`config.mk`:
```
export PLATFORM = asap7
export DESIGN_NAME = uart_rx_fifo
export DESIGN_NICKNAME = d
export VERILOG_FILES = /design/src/rtl/uart_rx_fifo.sv
export SDC_FILE = /design/constraint.sdc
export NUM_CORES = 1
export LEC_CHECK = 0
export BUFFER_PORTS_ARGS = -buffer_cell BUFx2_ASAP7_75t_R
export CAP_MARGIN = 20
export CORE_UTILIZATION = 41
export CORNER = WC
export DETAILED_ROUTE_END_ITERATION = 7
export GPL_ROUTABILITY_DRIVEN = 0
export HOLD_SLACK_MARGIN = 2.0
export PLACE_DENSITY = 0.6
export SLEW_MARGIN = 10
export SYNTH_ARGS = -nofsm -noshare
export SYNTH_HDL_FRONTEND = slang
export SYNTH_SLANG_ARGS = --single-unit
```
`constraint.sdc`:
```
# times in ps, capacitances in fF
create_clock -name cpu_clk -period 980 [get_ports cpu_clk]
set_input_delay 147 -clock cpu_clk [delete_from_list [all_inputs] [get_ports cpu_clk]]
set_output_delay 147 -clock cpu_clk [all_outputs]
set_load 5 [all_outputs]
```
`src/rtl/uart_rx_fifo.sv`:
```
// 8N1 UART receiver for the CPU rxd pin: 2-flop synchronizer, mid-bit sampling
// deframer and a small byte FIFO presented over a valid/ready interface.
module uart_rx_fifo #(
    parameter int CLK_FREQ   = 50_000_000,
    parameter int BAUD       = 115200,
    parameter int FIFO_DEPTH = 4
) (
    input  logic       cpu_clk,
    input  logic       cpu_rst,
    input  logic       rxd,
    output logic [7:0] rx_data,
    output logic       rx_valid,
    input  logic       rx_ready,
    input  logic       err_clr,
    output logic       rx_overrun,
    output logic       frame_err
);
    localparam int DIV   = (CLK_FREQ + BAUD / 2) / BAUD;
    localparam int HALF  = DIV / 2;
    localparam int PTR_W = $clog2(FIFO_DEPTH);
    localparam logic [15:0]    DIV_M1  = 16'(DIV - 1);
    localparam logic [15:0]    HALF_M1 = 16'(HALF - 1);
    localparam logic [PTR_W:0] FULL_CNT = (PTR_W + 1)'(FIFO_DEPTH);

    typedef enum logic [2:0] {IDLE, START, DATA, STOP, WAIT_IDLE} state_t;

    state_t           state, state_nxt;
    logic             rxd_p0, rxd_p1, rxs;
    logic [15:0]      cnt;
    logic             tick;
    logic [2:0]       bit_idx;
    logic [7:0]       shreg;
    logic             load_half, load_div, shift_en, bit_clr, push_req, ferr_set;
    logic [7:0]       mem [FIFO_DEPTH];
    logic [PTR_W-1:0] wptr, rptr;
    logic [PTR_W:0]   count;
    logic             full, pop, push_ok, drop;

    // Stage p0/p1: metastability synchronizer, idles high
    always_ff @(posedge cpu_clk) begin
        if (cpu_rst) begin
            rxd_p0 <= 1'b1;
            rxd_p1 <= 1'b1;
        end else begin
            rxd_p0 <= rxd;
            rxd_p1 <= rxd_p0;
        end
    end
    assign rxs  = rxd_p1;
    assign tick = (cnt == 16'd0);

    // Deframer FSM
    always_ff @(posedge cpu_clk) begin
        if (cpu_rst) state <= IDLE;
        else         state <= state_nxt;
    end

    always_comb begin
        state_nxt = state;
        case (state)
            IDLE:      if (!rxs) state_nxt = START;
            START:     if (tick) state_nxt = rxs ? IDLE : DATA;
            DATA:      if (tick && bit_idx == 3'd7) state_nxt = STOP;
            STOP:      if (tick) state_nxt = rxs ? IDLE : WAIT_IDLE;
            WAIT_IDLE: if (rxs) state_nxt = IDLE;
            default:   state_nxt = IDLE;
        endcase
    end

    always_comb begin
        load_half = 1'b0;
        load_div  = 1'b0;
        shift_en  = 1'b0;
        bit_clr   = 1'b0;
        push_req  = 1'b0;
        ferr_set  = 1'b0;
        case (state)
            IDLE:  load_half = !rxs;
            START: begin
                load_div = tick && !rxs;
                bit_clr  = tick && !rxs;
            end
            DATA: begin
                shift_en = tick;
                load_div = tick;
            end
            STOP: begin
                push_req = tick && rxs;
                ferr_set = tick && !rxs;
            end
            default: ;
        endcase
    end

    always_ff @(posedge cpu_clk) begin
        if (cpu_rst) begin
            cnt     <= 16'd0;
            bit_idx <= 3'd0;
        end else begin
            if (load_half)     cnt <= HALF_M1;
            else if (load_div) cnt <= DIV_M1;
            else if (!tick)    cnt <= cnt - 16'd1;
            if (bit_clr)       bit_idx <= 3'd0;
            else if (shift_en) bit_idx <= bit_idx + 3'd1;
        end
    end

    always_ff @(posedge cpu_clk) begin
        if (shift_en) shreg <= {rxs, shreg[7:1]};
    end

    // A full FIFO still takes a byte when the head leaves on the same edge
    assign full    = (count == FULL_CNT);
    assign pop     = rx_valid && rx_ready;
    assign push_ok = push_req && (!full || pop);
    assign drop    = push_req && full && !pop;

    always_ff @(posedge cpu_clk) begin
        if (push_ok) mem[wptr] <= shreg;
    end

    always_ff @(posedge cpu_clk) begin
        if (cpu_rst) begin
            wptr  <= '0;
            rptr  <= '0;
            count <= '0;
        end else begin
            if (push_ok) wptr <= wptr + PTR_W'(1);
            if (pop)     rptr <= rptr + PTR_W'(1);
            case ({push_ok, pop})
                2'b10:   count <= count + (PTR_W + 1)'(1);
                2'b01:   count <= count - (PTR_W + 1)'(1);
                default: count <= count;
            endcase
        end
    end

    assign rx_valid = (count != '0);
    assign rx_data  = mem[rptr];

    // Sticky flags: a new event beats a simultaneous clear
    always_ff @(posedge cpu_clk) begin
        if (cpu_rst) begin
            rx_overrun <= 1'b0;
            frame_err  <= 1'b0;
        end else begin
            if (drop)         rx_overrun <= 1'b1;
            else if (err_clr) rx_overrun <= 1'b0;
            if (ferr_set)     frame_err  <= 1'b1;
            else if (err_clr) frame_err  <= 1'b0;
        end
    end

endmodule

```
# After elaboration in Yosys (flattened, before gate mapping)
# Memories as Yosys holds them, arrays and structs flattened. A register that Yosys moved wholly into a read port is not among the register bits.
# Index checks and enable logic that the tools add are counted.
[op_classes]
n_addsub = 6
n_mul = 0
div_mod_pow = 0
n_lt_le_gt_ge = 0
n_eq_ne = 15
n_shift = 0
mux = 25
bitwise = 0
reduce_logical = 21
[op_table]
columns = ["op", "count"]
rows = [
  ["3-bit two-way mux", 6],
  ["9-bit two-way mux", 2],
  ["16-bit zero test", 1],
  ["16-bit by 1-bit subtractor with 16-bit output, second input constant", 1],
  ["3-bit case mux with 5 select lines", 1],
  ["1-bit two-way mux", 10],
  ["2-bit != test, second input constant", 5],
  ["3-bit == test, second input constant", 3],
  ["8-bit two-way mux", 1],
  ["1-bit logical AND", 7],
  ["3-bit by 1-bit adder with 3-bit output, second input constant", 2],
  ["3-bit by 2-bit == test with 1-bit output, second input constant", 2],
  ["2-bit two-way mux", 3],
  ["3-bit case mux with 2 select lines", 1],
  ["2-bit nonzero test", 3],
  ["5-bit AND reduction", 1],
  ["2-bit by 1-bit adder with 2-bit output, second input constant", 2],
  ["2-bit OR reduction", 2],
  ["3-bit by 1-bit == test with 1-bit output, second input constant", 1],
  ["1-bit zero test", 3],
  ["3-bit zero test", 1],
  ["3-bit by 1-bit != test with 1-bit output, second input constant", 1],
  ["3-bit nonzero test", 1],
  ["3-bit OR reduction", 1],
  ["6 further kinds", 6],
]
[word_totals]
reg_bits = 41
latch_bits = 0
ram_bits = 32
rom_bits = 0
inputBits = 5
output_inout_bits = 11
word_cells = 81
memories = 1
[memory_table]
columns = ["memory", "depth", "word_bits", "read_ports", "rd_ports_with_merged_regs", "write_ports", "line_no", "source"]
rows = [
  ["mem", 4, 8, 1, 1, 1, "34", "logic [7:0] mem [FIFO_DEPTH];"],
]

# Depth between registers and ports, before layout
[logic_depth]
depth_word = 6
mapped_depth = 8
ltp_nobuf = 6

# Worst setup path before layout
# OpenSTA, ideal clock, no wires.
[synth_timing]
path_type = "flip-flop to flip-flop"
from = "register cnt[13]"
to = "register bit_idx[2]"
setup_ps = 28.1
arrival_time_ps = 422.2
required_time_ps = 951.9
path_slack_ps = 529.7
path_stages_with_launch = 8
path_buffers = 1
period_less_slack_ps = 450.3
cell_sequence = "DFFHQNx1 -> AND4x2 -> AND4x2 -> BUFx8 -> NAND2x2 -> OR3x1 -> XOR2x2 -> AND2x2"
[synth_via]
elab_chain_len = 4
elab_cells_between_ends = 5
classes_between = "2 x mux; 3 x reduce/logical"
[synth_lines]
columns = ["element", "line_no", "source"]
rows = [
  ["start: declaration", "29", "logic [15:0] cnt;"],
  ["start signal: assignment", "102", "else if (!tick) cnt <= cnt - 16'd1;"],
  ["16-bit zero test (*)", "50", "assign tick = (cnt == 16'd0);"],
  ["1-bit logical AND", "81", "bit_clr = tick && !rxs;"],
  ["1-bit two-way mux", "77", "case (state)"],
  ["2-bit OR reduction (no line)", "--", ""],
  ["end signal: assignment", "104", "else if (shift_en) bit_idx <= bit_idx + 3'd1;"],
  ["end: declaration", "31", "logic [2:0] bit_idx;"],
]
# Mark *: on every way between the ends. The rest lies on a longest branch, timed or not.
# A chain may end at the register's enable or synchronous reset.

==> out/results.ini <==
[global_route]
grt_max_degree=33
grt_pass1_vias=2875
overflow=0
grt_usage_pct=5.79
grt_pass1_wl_microns=1340

[logic_synthesis]
syn_nets=395
yosys-top-cells-area=DFFHQNx1 42%, AND2x2 6.9%, AOI21x1 6.5%, NAND2x1 6.4%, OA21x2 5.7%
synth-simple-area-share_pct=27.5
synth_xor_area_share_pct=3.40
synth.distinct_cells=31
synth_compound_area_share_pct=20.3
ys_warn_count=1
synth_area_sq_um=51.9
synthArstFlopShare_pct=0
syn_inst=390
synth_comb_area_leader=simple AND/OR/NAND/NOR gates
yosysSeqAreaShare_pct=42.2
yosysTopAreaCell=DFFHQNx1
yosysTopAreaCellShare_pct=42.2
synth_seq_cells=75
synthAdderAreaFrac_pct=0
synthFlopType=DFFHQNx1
syn_avg_cell_area_sq_um=0.133

[clock_tree]
cts_tree=built
postCtsSetupBuffers=0
hold_buffers=0
cts_root_buf=BUFx4
htree_levels=3
cts.sinks=75
cts_buffer_depth=2
clk_pin_slew_ps=35
cts_resized=0
clock_latency_ps=91
numCtsBuffers=9

[timing]
tightest_slew_ps=219
finalSetupViolCount=0
holdWs_ps=69.0
fin_skew_ps=6.56
fmax_mhz=1680
finalHoldViolCount=0
tns_ps=0
fin_crit_sh_pct=60.8
slew_violations=0
slew_headroom_pct=31.6
fin_crit_ps=596
rsz0062_at_grt=no

[die]
top_level_ports=16
die_width_microns=13.2
core_area_sq_um=124
rows=41
dieHeight_microns=13.2
start_util_pct=41.9
dieArea_sq_um=175

[critical_path]
arrival_ps=449
endpoint_kind=output pin
criticalPathCategory=reg -> out
startpoint_type=flop
cp_max_fo=32
crit_required_ps=833

[outcome]
status=finished, final reports clean

[min_path]
hp-class=reg -> reg

[layout]
layout_common_cells=74 x DFFHQNx1, 41 x AND2x2, 38 x NAND2x1, 32 x INVx1
syn_to_final_growth_pct=5.79
antenna_cells=0
final_common_cell=DFFHQNx1
nNetsFinal=399
drive_gt1_share_pct=34.4

[power]
ir_drop_uv=1130
p_int_mw=0.125
pwr-share-comb_pct=27.1
leakage_nw=728
seq_power_share_pct=48.0
swShare_pct=29.2
power_density_mw_per_mm2=3240
pwr-share-clk_pct=24.9
netSwitchingPower_mw=0.0519

[drt]
route.vias.total=3056
dr.pass1.iters=2
ant_nets=0
drtIter0Drc=64
wire_per_inst_microns=1.63
viasPerCell=6.37
drc=0
wirelength_microns=781

[place]
hpwl_microns=557
io_buffers=15

[flow_run]
maxCapViolations=0

-- layer usage --
| layer | GRT usage [%] | share of wire, % | wire, microns |
|---|---|---|---|
| M2 | 14.1 | 47 | 366 |
| M3 | 10.3 | 46 | 357 |
| M4 | 1.71 | 4.7 | 37 |
| M5 | 2.47 | 2.4 | 19 |
| M6 | 0 | 0 | 0 |
| M7 | 0 | 0 | 0 |
-- metrics by stage --
| step | total power [mW] | std cells | setup WS [ps] | cell area [sq um] | util, % |
|---|---|---|---|---|---|
| after floorplan | 0.134 | 390 | 530 | 51.9 | - |
| after global placement | 0.136 | 465 | 490 | 53.3 | 43.1 |
| after detailed placement | 0.136 | 465 | 487 | 53.3 | 43.1 |
| after CTS | 0.179 | 480 | 379 | 54.9 | 44.3 |
| after global routing | 0.184 | 480 | 358 | 54.9 | 44.3 |
| final | 0.178 | 480 | 384 | 54.9 | 44.3 |
-- registers in the layout, indices dropped and copies added (netlist names), 2 cells and up, named ones only --
signal	flops
count	3
shreg	8
wptr	2
cnt	16
mem	32
bit_idx	3
state	3
rptr	2
-- cell type report --
type                            count  area (sq um)
Timing Repair Buffer               15          1.09
Clock inverter                      1        0.0729
Multi-Input combinational cell    261          26.5
Inverter                           32          1.40
Sequential cell                    75          21.9
Fill cell                         633          68.9
Tap cell                           82          2.39
Clock buffer                       14          1.50
-- Yosys cell counts, types with 2 or more instances --
| cell | number |
|---|---|
| AND4x2 | 5 |
| AND2x2 | 41 |
| NAND3x1 | 3 |
| OR4x1 | 5 |
| AOI21x1 | 29 |
| OAI21x1 | 5 |
| AND2x4 | 2 |
| NAND2x1 | 38 |
| OR2x2 | 4 |
| OR3x1 | 3 |
| BUFx3 | 2 |
| OA21x2 | 29 |
| AND3x1 | 17 |
| XOR2x2 | 4 |
| BUFx2 | 16 |
| BUFx6f | 2 |
| OA211x2 | 13 |
| XNOR2x2 | 7 |
| INVx1 | 32 |
| NOR2x1 | 18 |
| AO21x1 | 20 |
| DFFHQNx1 | 75 |
| AND5x1 | 3 |
| AND4x1 | 10 |
-- kinds of logic after synthesis --
| kind of cell | Yosys count |
|---|---|
| compound gates | 98 |
| xor+xnor | 11 |
| buf+inv | 54 |
| flops | 75 |
| simple gates | 152 |
-- power groups by stage --
| stage | Sequential [mW] | Clock [mW] | Combinational [mW] |
|---|---|---|---|
| after floorplan | 0.0869 | 0 | 0.0471 |
| after global placement | 0.0882 | 0 | 0.0478 |
| after global routing | 0.0858 | 0.0477 | 0.0505 |
| after detailed placement | 0.0882 | 0 | 0.0480 |
| after CTS | 0.0853 | 0.0457 | 0.0482 |
| final | 0.0854 | 0.0444 | 0.0482 |
-- worst paths after layout --
path	end	start	slack [ps]	cells past startpoint
setup / recovery	rx_data[0]	flop	384	4
hold / removal	rxd_p1	rxd_p0	69	1
setup reg to reg	mem[1][0]	cnt[8]	487	6
hold reg to reg	rxd_p1	rxd_p0	69	1
-- critical path, stage by stage, from the launching register on --
cell and delay (ps):
DFFHQNx2 181, NAND2x1 27, OA211x2 62, AO21x1 36, BUFx2 43
No activity file was read; power rests on OpenSTA's default activity.
